===== src/rtl/lsu_arb_pkg.sv =====
// Shared types and constants for the lsu port arbiter: FSM states, RISC-V
// funct3 size codes and the latched request record.
package lsu_arb_pkg;

   localparam int LSU_ADDR_W = 12;

   typedef enum logic [1:0] {
      IDLE,
      ACCESS,
      READ,
      RESP
   } state_e;

   localparam logic [2:0] F3_B  = 3'b000;
   localparam logic [2:0] F3_H  = 3'b001;
   localparam logic [2:0] F3_W  = 3'b010;
   localparam logic [2:0] F3_BU = 3'b100;
   localparam logic [2:0] F3_HU = 3'b101;

   typedef struct packed {
      logic                  we;
      logic [2:0]            funct3;
      logic [LSU_ADDR_W-1:0] addr;
      logic [31:0]           wdata;
   } req_t;

endpackage


===== src/rtl/lsu_arbiter_if.sv =====
// Request/response bundle for one requester of the lsu port arbiter.
interface lsu_arbiter_if #(
   parameter int ADDR_W = 12
) ();
   logic              req;
   logic              we;
   logic [2:0]        funct3;
   logic [ADDR_W-1:0] addr;
   logic [31:0]       wdata;
   logic              gnt;
   logic              rsp_valid;
   logic              rsp_err;
   logic [31:0]       rdata;

   modport master (
      output req, we, funct3, addr, wdata,
      input  gnt, rsp_valid, rsp_err, rdata
   );

   modport slave (
      input  req, we, funct3, addr, wdata,
      output gnt, rsp_valid, rsp_err, rdata
   );
endinterface


===== src/rtl/lsu_req_decode.sv =====
// Combinational funct3/address decode: lsu size strobes, alignment/legality
// error, and sign extension of load data (the lsu only zero-extends).
module lsu_req_decode
   import lsu_arb_pkg::*;
(
   input  logic        we_i,
   input  logic [2:0]  funct3_i,
   input  logic [1:0]  addr_lo_i,
   input  logic [31:0] ld_data_i,
   output logic        ld_byte_o,
   output logic        ld_halfword_o,
   output logic        err_o,
   output logic [31:0] ext_data_o
);

   logic misaligned;
   logic illegal;

   // NOTE: every signal assigned in always_comb gets a default first so no path leaves it unassigned (no latch).
   always_comb begin
      misaligned = 1'b0;
      illegal    = 1'b0;
      case (funct3_i)
         F3_B, F3_BU: misaligned = 1'b0;
         F3_H, F3_HU: misaligned = addr_lo_i[0];
         F3_W:        misaligned = |addr_lo_i;
         default:     illegal    = 1'b1;
      endcase
      if (we_i && funct3_i[2]) begin
         illegal = 1'b1;
      end
   end

   assign err_o         = misaligned | illegal;
   assign ld_byte_o     = (funct3_i[1:0] == 2'b00);
   assign ld_halfword_o = (funct3_i[1:0] == 2'b01);

   always_comb begin
      case (funct3_i)
         F3_B:    ext_data_o = {{24{ld_data_i[7]}}, ld_data_i[7:0]};
         F3_H:    ext_data_o = {{16{ld_data_i[15]}}, ld_data_i[15:0]};
         default: ext_data_o = ld_data_i;
      endcase
   end

endmodule


===== src/rtl/lsu_arbiter.sv =====
// Two-requester arbiter and access sequencer sharing the single lsu port
// between the core load/store path (m0) and the debug/loader port (m1).
module lsu_arbiter
   import lsu_arb_pkg::*;
#(
   parameter bit RR_EN  = 1'b1,
   parameter int ADDR_W = LSU_ADDR_W
) (
   input  logic              clk_i,
   input  logic              rst_ni,
   lsu_arbiter_if.slave      m0_if,
   lsu_arbiter_if.slave      m1_if,
   output logic              lsu_st_en_o,
   output logic              lsu_ld_byte_o,
   output logic              lsu_ld_halfword_o,
   output logic [ADDR_W-1:0] lsu_addr_o,
   output logic [31:0]       lsu_st_data_o,
   input  logic [31:0]       lsu_ld_data_i
);

   state_e           state_q, state_d;
   req_t             req_q, req_d, sel_req;
   logic             winner_q, winner_d;
   logic             last_q, last_d;
   logic [1:0][31:0] rdata_q, rdata_d;

   logic        any_req;
   logic        win_sel;
   logic        dec_ld_byte;
   logic        dec_ld_halfword;
   logic        dec_err;
   logic [31:0] dec_ext_data;
   logic        drive_lsu;

   lsu_req_decode u_decode (
      .we_i          (req_q.we),
      .funct3_i      (req_q.funct3),
      .addr_lo_i     (req_q.addr[1:0]),
      .ld_data_i     (lsu_ld_data_i),
      .ld_byte_o     (dec_ld_byte),
      .ld_halfword_o (dec_ld_halfword),
      .err_o         (dec_err),
      .ext_data_o    (dec_ext_data)
   );

   assign any_req = m0_if.req | m1_if.req;

   // On a tie the round-robin pick is the requester not granted last.
   assign win_sel = RR_EN ? (m1_if.req & (~m0_if.req | ~last_q))
                          : (m1_if.req & ~m0_if.req);

   always_comb begin
      if (win_sel) begin
         sel_req.we     = m1_if.we;
         sel_req.funct3 = m1_if.funct3;
         sel_req.addr   = m1_if.addr;
         sel_req.wdata  = m1_if.wdata;
      end else begin
         sel_req.we     = m0_if.we;
         sel_req.funct3 = m0_if.funct3;
         sel_req.addr   = m0_if.addr;
         sel_req.wdata  = m0_if.wdata;
      end
   end

   // NOTE: sequential state uses non-blocking assignments so all registers update together at the edge.
   always_ff @(posedge clk_i or negedge rst_ni) begin
      if (!rst_ni) begin
         state_q  <= IDLE;
         req_q    <= '0;
         winner_q <= 1'b0;
         last_q   <= 1'b1;
         rdata_q  <= '0;
      end else begin
         state_q  <= state_d;
         req_q    <= req_d;
         winner_q <= winner_d;
         last_q   <= last_d;
         rdata_q  <= rdata_d;
      end
   end

   always_comb begin
      state_d = state_q;
      case (state_q)
         IDLE:    if (any_req) state_d = ACCESS;
         ACCESS:  state_d = (dec_err || req_q.we) ? RESP : READ;
         READ:    state_d = RESP;
         RESP:    state_d = IDLE;
         default: state_d = IDLE;
      endcase
   end

   always_comb begin
      req_d    = req_q;
      winner_d = winner_q;
      last_d   = last_q;
      rdata_d  = rdata_q;
      case (state_q)
         IDLE: begin
            if (any_req) begin
               req_d    = sel_req;
               winner_d = win_sel;
            end
         end
         ACCESS: begin
            if (dec_err || req_q.we) rdata_d[winner_q] = '0;
         end
         READ:    rdata_d[winner_q] = dec_ext_data;
         RESP:    last_d = winner_q;
         default: ;
      endcase
   end

   // Faulting requests never reach the lsu; the address stays up through READ.
   assign drive_lsu = ((state_q == ACCESS) || (state_q == READ)) && !dec_err;

   always_comb begin
      lsu_st_en_o       = (state_q == ACCESS) && req_q.we && !dec_err;
      lsu_ld_byte_o     = drive_lsu && dec_ld_byte;
      lsu_ld_halfword_o = drive_lsu && dec_ld_halfword;
      lsu_addr_o        = drive_lsu ? req_q.addr : '0;
      lsu_st_data_o     = (drive_lsu && req_q.we) ? req_q.wdata : '0;

      m0_if.gnt       = (state_q == ACCESS) && !winner_q;
      m1_if.gnt       = (state_q == ACCESS) &&  winner_q;
      m0_if.rsp_valid = (state_q == RESP) && !winner_q;
      m1_if.rsp_valid = (state_q == RESP) &&  winner_q;
      m0_if.rsp_err   = (state_q == RESP) && !winner_q && dec_err;
      m1_if.rsp_err   = (state_q == RESP) &&  winner_q && dec_err;
      m0_if.rdata     = rdata_q[0];
      m1_if.rdata     = rdata_q[1];
   end

endmodule


===== src/flat_wrapper.sv =====
// flat-port wrapper written by rule: the top's interface ports become plain ports
module lsu_arbiter_flat import lsu_arb_pkg::*;
#(
   parameter bit RR_EN  = 1'b1,
   parameter int ADDR_W = LSU_ADDR_W
)
  (clk_i, rst_ni, lsu_st_en_o, lsu_ld_byte_o, lsu_ld_halfword_o, lsu_addr_o, lsu_st_data_o, lsu_ld_data_i, m0_if_req, m0_if_we, m0_if_funct3, m0_if_addr, m0_if_wdata, m0_if_gnt, m0_if_rsp_valid, m0_if_rsp_err, m0_if_rdata, m1_if_req, m1_if_we, m1_if_funct3, m1_if_addr, m1_if_wdata, m1_if_gnt, m1_if_rsp_valid, m1_if_rsp_err, m1_if_rdata);
  lsu_arbiter_if #(.ADDR_W(ADDR_W)) m0_if_i ();
  lsu_arbiter_if #(.ADDR_W(ADDR_W)) m1_if_i ();
  input  logic clk_i;
  input  logic rst_ni;
  output logic lsu_st_en_o;
  output logic lsu_ld_byte_o;
  output logic lsu_ld_halfword_o;
  output logic [ADDR_W-1:0] lsu_addr_o;
  output logic [31:0] lsu_st_data_o;
  input  logic [31:0] lsu_ld_data_i;
  input wire logic [$bits(m0_if_i.req)-1:0] m0_if_req;
  input wire logic [$bits(m0_if_i.we)-1:0] m0_if_we;
  input wire logic [$bits(m0_if_i.funct3)-1:0] m0_if_funct3;
  input wire logic [$bits(m0_if_i.addr)-1:0] m0_if_addr;
  input wire logic [$bits(m0_if_i.wdata)-1:0] m0_if_wdata;
  output wire logic [$bits(m0_if_i.gnt)-1:0] m0_if_gnt;
  output wire logic [$bits(m0_if_i.rsp_valid)-1:0] m0_if_rsp_valid;
  output wire logic [$bits(m0_if_i.rsp_err)-1:0] m0_if_rsp_err;
  output wire logic [$bits(m0_if_i.rdata)-1:0] m0_if_rdata;
  input wire logic [$bits(m1_if_i.req)-1:0] m1_if_req;
  input wire logic [$bits(m1_if_i.we)-1:0] m1_if_we;
  input wire logic [$bits(m1_if_i.funct3)-1:0] m1_if_funct3;
  input wire logic [$bits(m1_if_i.addr)-1:0] m1_if_addr;
  input wire logic [$bits(m1_if_i.wdata)-1:0] m1_if_wdata;
  output wire logic [$bits(m1_if_i.gnt)-1:0] m1_if_gnt;
  output wire logic [$bits(m1_if_i.rsp_valid)-1:0] m1_if_rsp_valid;
  output wire logic [$bits(m1_if_i.rsp_err)-1:0] m1_if_rsp_err;
  output wire logic [$bits(m1_if_i.rdata)-1:0] m1_if_rdata;
  assign m0_if_i.req = m0_if_req;
  assign m0_if_i.we = m0_if_we;
  assign m0_if_i.funct3 = m0_if_funct3;
  assign m0_if_i.addr = m0_if_addr;
  assign m0_if_i.wdata = m0_if_wdata;
  assign m0_if_gnt = m0_if_i.gnt;
  assign m0_if_rsp_valid = m0_if_i.rsp_valid;
  assign m0_if_rsp_err = m0_if_i.rsp_err;
  assign m0_if_rdata = m0_if_i.rdata;
  assign m1_if_i.req = m1_if_req;
  assign m1_if_i.we = m1_if_we;
  assign m1_if_i.funct3 = m1_if_funct3;
  assign m1_if_i.addr = m1_if_addr;
  assign m1_if_i.wdata = m1_if_wdata;
  assign m1_if_gnt = m1_if_i.gnt;
  assign m1_if_rsp_valid = m1_if_i.rsp_valid;
  assign m1_if_rsp_err = m1_if_i.rsp_err;
  assign m1_if_rdata = m1_if_i.rdata;
  lsu_arbiter #(.RR_EN(RR_EN), .ADDR_W(ADDR_W)) u_core (.clk_i(clk_i), .rst_ni(rst_ni), .m0_if(m0_if_i), .m1_if(m1_if_i), .lsu_st_en_o(lsu_st_en_o), .lsu_ld_byte_o(lsu_ld_byte_o), .lsu_ld_halfword_o(lsu_ld_halfword_o), .lsu_addr_o(lsu_addr_o), .lsu_st_data_o(lsu_st_data_o), .lsu_ld_data_i(lsu_ld_data_i));
endmodule

===== config.mk =====
export PLATFORM = asap7
export DESIGN_NAME = lsu_arbiter_flat
export DESIGN_NICKNAME = d
export VERILOG_FILES = /design/src/rtl/lsu_arb_pkg.sv /design/src/rtl/lsu_arbiter_if.sv /design/src/rtl/lsu_req_decode.sv /design/src/rtl/lsu_arbiter.sv /design/src/flat_wrapper.sv
export SDC_FILE = /design/constraint.sdc
export NUM_CORES = 1
export LEC_CHECK = 0
export ABC_AREA = 1
export BUFFER_PORTS_ARGS = -buffer_cell BUFx2_ASAP7_75t_R
export CAP_MARGIN = 20
export CELL_PAD_IN_SITES_DETAIL_PLACEMENT = 1
export CELL_PAD_IN_SITES_GLOBAL_PLACEMENT = 1
export CORE_MARGIN = 1.5
export CORE_UTILIZATION = 40
export CORNER = BC
export CTS_CLUSTER_SIZE = 16
export DETAILED_ROUTE_END_ITERATION = 10
export HOLD_SLACK_MARGIN = 15.0
export MAX_ROUTING_LAYER = M5
export PLACE_DENSITY_LB_ADDON = 0.12
export REMOVE_ABC_BUFFERS = 1
export SETUP_SLACK_MARGIN = 30.0
export SYNTH_ARGS = -nofsm -noshare
export SYNTH_HDL_FRONTEND = slang
export SYNTH_SLANG_ARGS = --single-unit

===== constraint.sdc =====
# times in ps, capacitances in fF
create_clock -name clk_i -period 210 [get_ports clk_i]
set_clock_uncertainty 5 [all_clocks]
set_input_delay 10.5 -clock clk_i [delete_from_list [all_inputs] [get_ports clk_i]]
set_output_delay 10.5 -clock clk_i [all_outputs]
set_load 1 [all_outputs]

==> impl_metrics.json, run 1 <==
{
  "yosys.area_share.adder_pct": 0,
  "die_h_um": 18.3,
  "synth-simple-area-share_pct": 14.6,
  "synthTopCellsByArea": "DFFASRHQNx1 (47%), OAI21x1 (18%), NOR2x1 (5.9%)",
  "stop_stage": "global routing",
  "cts-buffers-inserted": 17,
  "clock_path_buffers": 2,
  "placed_area_um2": 119,
  "place_congestion": 0.593,
  "synth_seq_area_share_pct": 46.9,
  "synth_compound_area_share_pct": 29.0,
  "synth_top_cell_area_share_pct": 46.9,
  "endpoint_type": "output port",
  "start_util_pct": 40.6,
  "syn_inst": 636,
  "dp_hpwl_mm": 1.92,
  "synth_ff_type": "DFFASRHQNx1",
  "yosysMostFrequentCell": "OAI21x1",
  "synth-seq-cells": 116,
  "rows": 56,
  "synth_comb_area_leader": "compound AO/OA/AOI/OAI gates",
  "synth_xor_xnor_area_share_pct": 0,
  "synth_largest_area_cell": "DFFASRHQNx1",
  "cts.sinks": 116,
  "status": "stopped before the end",
  "synth_cell_types": 23,
  "synthArstFlopShare_pct": 100,
  "chipWidth_um": 18.3,
  "synth.cell_area_um2": 93.9,
  "clock_tree.htree_level_count": 4,
  "syn_avg_cell_area_um2": 0.148,
  "grt_start_max_net_pins": 42,
  "pre_cts_ws_ps": 13.5,
  "synth_commonest_cells": "OAI21x1 (145), DFFASRHQNx1 (116), INVx1 (92)",
  "worst_endpoint": "lsu_st_data_o[16]",
  "error_line": "[ERROR DPL-0033] detailed placement checks failed during check placement.",
  "port-buffer-count": 248,
  "yosys_warnings": 1,
  "cts_root_buf": "BUFx4",
  "num_io_pins": 249
}
## stage by stage
step	util [%]	TNS, ps	instances
3_5_place_dp	51.6	0	1096
4_1_cts	63.3	-2387	1378
2_1_floorplan	-	-15111	703
3_3_place_gp	51.6	0	1096
## kinds of logic after synthesis
kind of cell           Yosys count
flip-flops                     116
AO/OA/AOI/OAI                  228
buffers and inverters          141
other                            1
AND/OR/NAND/NOR                150
## repair_timing
item                                   CTS
hold buffers                           231
pin swaps                                7
setup buffers                            8
gates resized for setup                 88
endpoints found under the hold margin  230
setup endpoints to repair              137
cloned                                  11
==> run 2: changes to the inputs <==
--- a/config.mk
+++ b/config.mk
@@ -8,18 +8,12 @@
 export ABC_AREA = 1
 export BUFFER_PORTS_ARGS = -buffer_cell BUFx2_ASAP7_75t_R
 export CAP_MARGIN = 20
-export CELL_PAD_IN_SITES_DETAIL_PLACEMENT = 1
-export CELL_PAD_IN_SITES_GLOBAL_PLACEMENT = 1
 export CORE_MARGIN = 1.5
-export CORE_UTILIZATION = 40
+export CORE_UTILIZATION = 25
 export CORNER = BC
-export CTS_CLUSTER_SIZE = 16
 export DETAILED_ROUTE_END_ITERATION = 10
-export HOLD_SLACK_MARGIN = 15.0
-export MAX_ROUTING_LAYER = M5
-export PLACE_DENSITY_LB_ADDON = 0.12
+export PLACE_DENSITY_LB_ADDON = 0.15
 export REMOVE_ABC_BUFFERS = 1
-export SETUP_SLACK_MARGIN = 30.0
 export SYNTH_ARGS = -nofsm -noshare
 export SYNTH_HDL_FRONTEND = slang
 export SYNTH_SLANG_ARGS = --single-unit
==> run 2 against run 1 <==
The flow now finishes, with violations (negative setup slack). Synthesized area stayed put. Synthesized cell count unchanged.
==> impl_metrics.json, run 2 <==
{
  "fin_crit_ps": 251,
  "num_io_pins": 249,
  "timing_worst_setup_path_type": "reg2out",
  "cp_max_fo": 8,
  "internal-power_uw": 3480,
  "synthTopCellsByArea": "DFFASRHQNx1 (47%), OAI21x1 (18%), NOR2x1 (5.9%)",
  "clkPwrFrac_pct": 17.3,
  "start_util_pct": 25.3,
  "crit_path_start_kind": "flop",
  "synth.cell_area_um2": 93.9,
  "top_register": "u_core.req_q",
  "synth_commonest_cells": "OAI21x1 (145), DFFASRHQNx1 (116), INVx1 (92)",
  "wl_m3_mm": 1.53,
  "violations": "negative setup slack",
  "yosysMostFrequentCell": "OAI21x1",
  "synth_largest_area_cell": "DFFASRHQNx1",
  "synthArstFlopShare_pct": 100,
  "place_congestion": 0.566,
  "worstPathRequired_ps": 195,
  "power_frac_comb_pct": 53.5,
  "clock_latency_ps": 63,
  "final-hold-violation-count": 0,
  "wl_per_cell_um": 1.92,
  "grt_usage_pct": 7.07,
  "path_delay_family": "simple AND/OR/NAND/NOR gates",
  "wirelength_mm": 3.21,
  "port-buffer-count": 248,
  "fin_crit_sh_pct": 120,
  "synth-seq-cells": 116,
  "cts.sinks": 116,
  "area_growth_pct": 76.3,
  "seq_power_share_pct": 29.2,
  "hold_path_class": "in2reg",
  "max_slew_margin_pct": 71.8,
  "final_nets": 1651,
  "synth_top_cell_area_share_pct": 46.9,
  "rsz0062_at_grt": "true",
  "grt_pass1_vias": 8056,
  "whs_ps": 2.07,
  "rows": 71,
  "largest_reg_flops": 48,
  "die-area_um2": 501,
  "synth_seq_area_share_pct": 46.9,
  "r2r_setup_slack_ps": -10,
  "m2_length_mm": 1.24,
  "cp_num_buf_inv": 2,
  "ant_nets": 0,
  "die_h_um": 22.4,
  "final_cells": 1672,
  "grt_start_max_net_pins": 49,
  "cts-buffers-inserted": 17,
  "final_cell_mix": "BUFx2 (727), OAI21x1 (145), DFFASRHQNx1 (116), TIEHIx1 (116), INVx1 (89)",
  "vias": 9574,
  "chipWidth_um": 22.4,
  "worstHoldPathCells": 7,
  "clock_path_buffers": 2,
  "worst_pin_slew_ps": 90.4,
  "syn_avg_cell_area_um2": 0.148,
  "r2r_cells": 9,
  "max_freq_mhz": 3980,
  "status": "finished with violations",
  "dp.cells": 1133,
  "antenna_cells": 0,
  "synth_cell_types": 23,
  "cts_root_buf": "BUFx4",
  "drt_pass1_iterations": 3,
  "timing.critical_path.to_type": "output pin",
  "min_to": "u_core.req_q[0]",
  "drt-initial-drc-count": 89,
  "cp.arrival_ps": 236,
  "min-delay-start": "m0_if_wdata[0]",
  "drt-vias-per-instance": 5.73,
  "grt_pass1_wl_mm": 4.48,
  "peakVddDrop_v": 0.00964,
  "cpMostUsedCell": "NOR2x1",
  "maxSlewViolCount": 0,
  "worst_slack_ps": -41.2,
  "final_common_cell": "BUFx2",
  "timing.rr.end": "u_core.m0_if.rdata[24]",
  "max_cap_viol_count": 0,
  "syn_inst": 636,
  "grt-ovfl-total": 0,
  "wl_m4_um": 309,
  "drive_gt1_share_pct": 60.2,
  "setup_viol": 85,
  "drc": 0,
  "clock_tree.htree_level_count": 4,
  "rr_startpoint": "u_core.req_q[45]",
  "worstPathCellList": "NAND2x1 -> NOR2x1 -> OAI21x1 -> NOR2x2 -> NAND2x2 -> BUFx4f -> NOR2x1 -> BUFx2",
  "critPathSlowestCell": "DFFASRHQNx1",
  "yosys_warnings": 1,
  "clk_pin_slew_ps": 11,
  "critPathMaxStageDelay_ps": 50,
  "p_sw_uw": 2200,
  "powerDensity_mw_per_mm2": 34300,
  "synth_ff_type": "DFFASRHQNx1",
  "p_leak_uw": 0.0877,
  "dp_hpwl_mm": 2.14,
  "coreArea_um2": 371,
  "p_sw_share_pct": 38.8,
  "cts_tree": "done"
}
[run 2: layer usage]
metal	global-route usage [%]	share of wire, %
M2	15.5	39
M3	13.0	48
M4	3.84	9.6
M5	2.57	4.2
M6	0	0
M7	0	0
[run 2: worst max-delay path by stage]
| stage | startpoint | to | slack, ps | depth (start not counted) |
|---|---|---|---|---|
| after CTS | u_core.req_q[44] | lsu_st_data_o[22] | -43 | 8 |
| final | u_core.req_q[44] | lsu_st_data_o[14] | -41 | 8 |
| after global placement | u_core.req_q[46] | lsu_st_data_o[6] | 17 | 8 |
| after floorplan | u_core.state_q[0] | u_core.req_q[30] | -286 | 6 |
| after global routing | u_core.req_q[46] | lsu_st_data_o[22] | -54 | 8 |
| after detailed placement | u_core.req_q[46] | lsu_st_data_o[6] | 14 | 8 |
[run 2: power by group through the flow]
| stage | logic (µW) | clock network, µW | registers, µW |
|---|---|---|---|
| 2_1_floorplan | 1780 | 0 | 1640 |
| 3_3_place_gp | 2500 | 0 | 1680 |
| 3_5_place_dp | 2510 | 0 | 1670 |
| 4_1_cts | 2750 | 1010 | 1660 |
| 5_1_grt | 3210 | 1040 | 1680 |
| 6_report | 3040 | 985 | 1660 |
[run 2: cells by family (layout without fill, tap and decap cells)]
logic type	after synthesis	after routing	synth area share [%]
DFF	116	116	46.9
and+or+nand+nor	150	150	14.6
other	1	116	0.0466
AOI/OAI and AO/OA	228	228	29.0
buffers and inverters	141	920	9.46
[run 2: repair_timing]
item | 4_1_cts | 5_1_grt
pin swaps | 3 | 6
endpoints found under the setup margin | 49 | 72
hold buffers | 236 | 256
endpoints found under the hold margin | 229 | 59
resized for setup | 33 | 18
setup buffers | 3 | 13
gates cloned | 0 | 2
[run 2: worst register-to-register path: cells and delay by family, from the launching register on]
family | cells | stage delay, ps
compound gates | 5 | 72
buf+inv | 4 | 80
flops | 1 | 47
[run 2: area by class of cell]
class                   count  area (µm²)
clock buffers              28        4.91
clock inverters             2       0.146
fillers                  1978         205
inverters                  93        4.14
multi-input cells         378        41.5
flip-flops and latches    116        44.0
well taps                 142        4.14
tie cells                 116        5.07
repair buffers            797        61.6
[run 2: metrics by stage]
stage                     setup slack (ps)  util (%)  total power [µW]  TNS (ps)  area (µm²)
after floorplan                       -286         -              3410    -15111        94.1
after global placement                16.6      32.7              4170         0         121
after detailed placement              14.2      32.7              4180         0         121
after CTS                            -42.8      39.1              5410     -1812         145
after global routing                 -54.0      44.6              5930     -2775         165
final                                -41.2      44.6              5680     -1818         165
Power figures use the tool's default switching activity.
==> run 3: changes to the inputs <==
--- a/config.mk
+++ b/config.mk
@@ -14,6 +14,7 @@
 export DETAILED_ROUTE_END_ITERATION = 10
 export PLACE_DENSITY_LB_ADDON = 0.15
 export REMOVE_ABC_BUFFERS = 1
+export SETUP_SLACK_MARGIN = 40.0
 export SYNTH_ARGS = -nofsm -noshare
 export SYNTH_HDL_FRONTEND = slang
 export SYNTH_SLANG_ARGS = --single-unit
==> run 3 against run 2 <==
The flow still finishes with violations (negative setup slack). Worst hold slack improved by 0.19 ps. Critical path depth unchanged. Sequential power about the same. Die area unchanged. Combinational power increased by 4%. Clock power about the same. Final cell count decreased by 0.48%. Via count decreased by 0.53%. Sequential share of layout area decreased by 0.28 points. Largest cell class unchanged.
==> impl_metrics.json, run 3 (same netlist as run 2, synthesis figures left out) <==
{
  "fin_crit_ps": 253,
  "utilization_pct": 45.1,
  "area_growth_pct": 78.2,
  "drt-initial-drc-count": 113,
  "fin_crit_sh_pct": 120,
  "seq_power_share_pct": 28.6,
  "clock_path_buffers": 2,
  "powerDensity_mw_per_mm2": 34700,
  "cts_tree": "done",
  "drive_gt1_share_pct": 60.0,
  "worst_slack_ps": -42.8,
  "largest_reg_flops": 48,
  "placed_area_um2": 121,
  "top_register": "u_core.req_q",
  "final_common_cell": "BUFx2",
  "drc": 0,
  "grt_start_max_net_pins": 49,
  "drt_pass1_iterations": 4,
  "worstPathRequired_ps": 195,
  "p_sw_share_pct": 38.4,
  "cts-buffers-inserted": 17,
  "final_nets": 1643,
  "num_io_pins": 249,
  "dp_hpwl_mm": 2.14,
  "p_total_uw": 5800,
  "die_h_um": 22.4,
  "cts.sinks": 116,
  "worst_pin_slew_ps": 96.8,
  "clk_pin_slew_ps": 11,
  "drt-vias-per-instance": 5.72,
  "rows": 71,
  "port-buffer-count": 248,
  "dp.cells": 1133,
  "clkPwrFrac_pct": 17.0,
  "max_freq_mhz": 3950,
  "wl_per_cell_um": 1.99,
  "chipWidth_um": 22.4,
  "fin_area_um2": 167,
  "clock_tree.htree_level_count": 4,
  "violations": "negative setup slack",
  "antenna_cells": 0,
  "wirelength_mm": 3.31,
  "timing.critical_path.to_type": "output pin",
  "max_cap_viol_count": 0,
  "maxSlewViolCount": 0,
  "vias": 9523,
  "grt_pass1_vias": 8274,
  "r2r_setup_slack_ps": -3,
  "p_sw_uw": 2230,
  "ant_nets": 0,
  "max_slew_margin_pct": 69.7,
  "final_cells": 1664,
  "multi_input_area_um2": 41.4,
  "peakVddDrop_v": 0.00826,
  "fillers": 1927,
  "final-hold-violation-count": 0,
  "grt-ovfl-total": 0,
  "internal-power_uw": 3570,
  "coreArea_um2": 371,
  "pre_cts_ws_ps": 14.2,
  "cp_max_fo": 8,
  "hold_path_class": "in2reg",
  "p_leak_uw": 0.0890,
  "cts_root_buf": "BUFx4",
  "rsz0062_at_grt": "true",
  "timing_worst_setup_path_type": "reg2out",
  "power_frac_comb_pct": 54.4,
  "grt_usage_pct": 7.44,
  "start_util_pct": 25.3,
  "die-area_um2": 501,
  "grt_pass1_wl_mm": 4.67,
  "clock_latency_ps": 63,
  "status": "finished with violations",
  "setup_viol": 85,
  "place_congestion": 0.566,
  "crit_path_start_kind": "flop",
  "cp.arrival_ps": 237,
  "seqCellArea_um2": 44.0,
  "final_cell_mix": "BUFx2 (706), OAI21x1 (145), DFFASRHQNx1 (116), TIEHIx1 (116), INVx1 (87)"
}
-- run 3: changes by cell type in the layout (fill, tap and decap cells not counted), moves of 4 or more --
cell     previous run  this run
BUFx6f             20        27
BUFx3              49        45
BUFx12f             4        12
BUFx2             727       706
-- run 3: routing by layer --
layer  global-route usage, %  wire length [µm]
M2                      16.2              1310
M3                      14.1              1560
M4                      3.72               288
M5                      2.52               149
M6                         0                 0
M7                         0                 0
-- run 3: cell type report --
type | count | area share (%)
Tie cell | 116 | 3.03
Tap cell | 142 | 2.48
Clock inverter | 2 | 0.0872
Multi-Input combinational cell | 378 | 24.8
Inverter | 93 | 2.49
Clock buffer | 28 | 2.94
Timing Repair Buffer | 789 | 37.9
Sequential cell | 116 | 26.3
-- run 3: timing repair --
item,4_1_cts,5_1_grt
pin swaps,7,5
gates resized for setup,83,1
cloned,8,0
setup buffers,16,3
hold buffers,239,235
setup endpoints to repair,155,167
hold endpoints to repair,229,48
-- run 3: critical path: stages (launching register included) --
cell	delay, ps
DFFASRHQNx1	42
BUFx3	20
NOR2x1	16
NOR2x2	12
NOR2x2	12
NAND2x2	17
BUFx4f	23
NOR2x1	10
BUFx2	16
-- run 3: final timing paths --
kind	from	to	depth (start not counted)
max	u_core.state_q[1]	lsu_st_data_o[12]	8
min	m0_if_req	u_core.state_q[0]	6
max reg2reg	u_core.req_q[45]	u_core.m1_if.rdata[22]	9
min reg2reg	u_core.m1_if.rdata[9]	u_core.m1_if.rdata[9]	1
max in group asynchronous	rst_ni	u_core.last_q	7
min in group asynchronous	rst_ni	u_core.req_q[17]	6
-- run 3: power groups by stage --
stage | clock [µW] | sequential (µW) | combinational (µW)
after floorplan | 0 | 1640 | 1780
after detailed placement | 0 | 1670 | 2510
after CTS | 1010 | 1660 | 3080
after global placement | 0 | 1680 | 2500
after global routing | 1040 | 1680 | 3330
final | 986 | 1660 | 3160
-- run 3: stage by stage --
step / hold slack, ps / TNS [ps]
floorplan: -20.3 / -15111
global placement: 11.1 / 0
detailed placement: 11.4 / 0
CTS: -46.7 / -1884
global route: -0.138 / -2794
finish: 2.26 / -1759
==> run 4: changes to the inputs <==
--- a/config.mk
+++ b/config.mk
@@ -12,8 +12,8 @@
 export CORE_UTILIZATION = 25
 export CORNER = BC
 export DETAILED_ROUTE_END_ITERATION = 10
+export GPL_TIMING_DRIVEN = 0
 export PLACE_DENSITY_LB_ADDON = 0.15
-export REMOVE_ABC_BUFFERS = 1
 export SETUP_SLACK_MARGIN = 40.0
 export SYNTH_ARGS = -nofsm -noshare
 export SYNTH_HDL_FRONTEND = slang
==> run 4 against run 3 <==
The flow still finishes with violations (negative setup slack). Via count up 3.3%. Sequential cell count is the same. Clock power is essentially flat. Routed wire length is 6.1% higher. Power up 8.6%. Register-to-register slack worse by 9 ps. Largest power group unchanged. Maximum frequency decreased by 3.1%. Highest routed layer unchanged. Design area is 5.5% higher. Die area unchanged. Critical path depth rose by 1. Non-clock buffer count grew 60.
==> impl_metrics.json, run 4 (same netlist as run 2, synthesis figures left out) <==
{
  "drive_gt1_share_pct": 62.8,
  "peakVddDrop_v": 0.00779,
  "worst_slack_ps": -51.0,
  "rsz0062_at_grt": "true",
  "area_growth_pct": 88.0,
  "powerDensity_mw_per_mm2": 35700,
  "crit_path_start_kind": "flop",
  "placed_area_um2": 122,
  "r2r_setup_slack_ps": -12,
  "final_common_cell": "BUFx2",
  "violations": "negative setup slack",
  "clock_path_buffers": 2,
  "fin_area_um2": 176,
  "p_leak_uw": 0.0996,
  "drt-vias-per-instance": 5.70,
  "p_sw_uw": 2420,
  "cts-buffers-inserted": 17,
  "grt_pass1_vias": 8312,
  "r2r_cells": 10,
  "internal-power_uw": 3880,
  "seqCellArea_um2": 44.0,
  "dp.cells": 1143,
  "fillers": 1837,
  "cpMostUsedCell": "BUFx3",
  "multi_input_area_um2": 42.2,
  "p_sw_share_pct": 38.4,
  "vias": 9838,
  "max_freq_mhz": 3830,
  "port-buffer-count": 248,
  "cts.sinks": 116,
  "max_cap_viol_count": 0,
  "final-hold-violation-count": 0,
  "critPathSlowestCell": "DFFASRHQNx1",
  "critPathMaxStageDelay_ps": 50,
  "fin_crit_ps": 261,
  "max_slew_margin_pct": 62.1,
  "min-delay-start": "m0_if_wdata[11]",
  "die_h_um": 22.4,
  "clkPwrFrac_pct": 16.0,
  "grt_usage_pct": 7.67,
  "cts_root_buf": "BUFx4",
  "hold_path_class": "in2reg",
  "antenna_cells": 0,
  "wl_m4_um": 354,
  "cts_tree": "done",
  "grt_start_max_net_pins": 56,
  "cp.arrival_ps": 246,
  "ant_nets": 0,
  "clock_tree.htree_level_count": 4,
  "grt_pass1_wl_mm": 4.80,
  "die-area_um2": 501,
  "final_nets": 1703,
  "num_io_pins": 249,
  "setup_viol": 113,
  "wl_m3_mm": 1.74,
  "worstHoldPathCells": 7,
  "worstPathRequired_ps": 195,
  "m2_length_mm": 1.28,
  "rows": 71,
  "dp_hpwl_mm": 2.28,
  "status": "finished with violations",
  "fin_crit_sh_pct": 124,
  "worst_pin_slew_ps": 121,
  "timing.critical_path.to_type": "output pin",
  "pre_cts_ws_ps": -9.49,
  "grt-ovfl-total": 0,
  "maxSlewViolCount": 0,
  "start_util_pct": 25.3,
  "seq_power_share_pct": 26.4,
  "chipWidth_um": 22.4,
  "drt_pass1_iterations": 4,
  "clock_latency_ps": 62,
  "min_to": "u_core.req_q[11]",
  "wirelength_mm": 3.51,
  "power_frac_comb_pct": 57.6,
  "wl_per_cell_um": 2.04,
  "final_cells": 1725,
  "drc": 0,
  "top_register": "u_core.req_q",
  "cp_max_fo": 8,
  "rr_startpoint": "u_core.req_q[44]",
  "largest_reg_flops": 48,
  "timing.rr.end": "u_core.m1_if.rdata[6]",
  "clk_pin_slew_ps": 12,
  "place_congestion": 0.549,
  "coreArea_um2": 371,
  "utilization_pct": 47.6,
  "timing_worst_setup_path_type": "reg2out",
  "drt-initial-drc-count": 129,
  "worstPathCellList": "BUFx3 -> AOI21x1 -> INVx1 -> OAI21x1 -> NOR2x2 -> NAND2x2 -> BUFx6f -> NOR2x1 -> BUFx3",
  "final_cell_mix": "BUFx2 (707), OAI21x1 (145), DFFASRHQNx1 (116), TIEHIx1 (116), INVx1 (86)"
}
-- run 4: repair_timing --
| action | 4_1_cts | 5_1_grt |
|---|---|---|
| setup endpoints to repair | 167 | 167 |
| cloned | 19 | 2 |
| endpoints found under the hold margin | 229 | 49 |
| hold buffers | 247 | 238 |
| setup buffers | 37 | 8 |
| resized for setup | 118 | 71 |
| pin swaps | 39 | 17 |
-- run 4: routing by layer --
metal / part of all wire [%] / GRT usage, % / up-vias
M1: - / - / 3813
M2: 36 / 16.0 / 5331
M3: 50 / 15.1 / 560
M4: 10 / 3.85 / 134
M5: 3.9 / 2.55 / 0
M6: 0 / 0 / 0
M7: 0 / 0 / -
-- run 4: how the worst max path moves through the flow --
stage                             end         startpoint  slack, ps  cells after the start
2_1_floorplan  u_core.m1_if.rdata[16]   u_core.req_q[45]         24                      8
4_1_cts              lsu_st_data_o[7]  u_core.state_q[1]        -53                      8
3_3_place_gp            u_core.last_q             rst_ni        -30                      1
3_5_place_dp        lsu_st_data_o[28]  u_core.state_q[1]         -9                      8
5_1_grt             lsu_st_data_o[10]   u_core.req_q[44]        -62                      9
6_report             lsu_st_data_o[5]   u_core.req_q[44]        -51                      9
-- run 4: area by class of cell --
type / count / area share [%]
Sequential cell: 116 / 24.9
Clock inverter: 9 / 0.455
Inverter: 93 / 2.38
Tap cell: 142 / 2.35
Clock buffer: 22 / 2.47
Multi-Input combinational cell: 378 / 23.9
Timing Repair Buffer: 801 / 36.5
Buffer: 48 / 4.12
Tie cell: 116 / 2.88
-- run 4: critical path: cells and delay by family (launching register included) --
| kind | cells | cell delay [ps] |
|---|---|---|
| buffers and inverters | 4 | 64 |
| flip-flops | 1 | 50 |
| AND/OR/NAND/NOR | 3 | 45 |
| AO/OA/AOI/OAI | 2 | 17 |
-- run 4: power groups by stage --
stage                     registers (µW)  logic [µW]  clock network (µW)
after floorplan                     1640        1850                   0
after global placement              1690        2530                   0
after detailed placement            1680        2540                   0
after CTS                           1650        3340                1020
after global routing                1690        3800                1050
final                               1660        3630                1010
-- run 4: metrics by stage --
step	TNS [ps]	total power, µW	hold slack [ps]
floorplan	0	3500	-20.3
detailed placement	-124	4220	9.39
global placement	-160	4210	20.2
finish	-2688	6310	2.87
CTS	-2537	6010	-48.6
global route	-3760	6540	0.0438
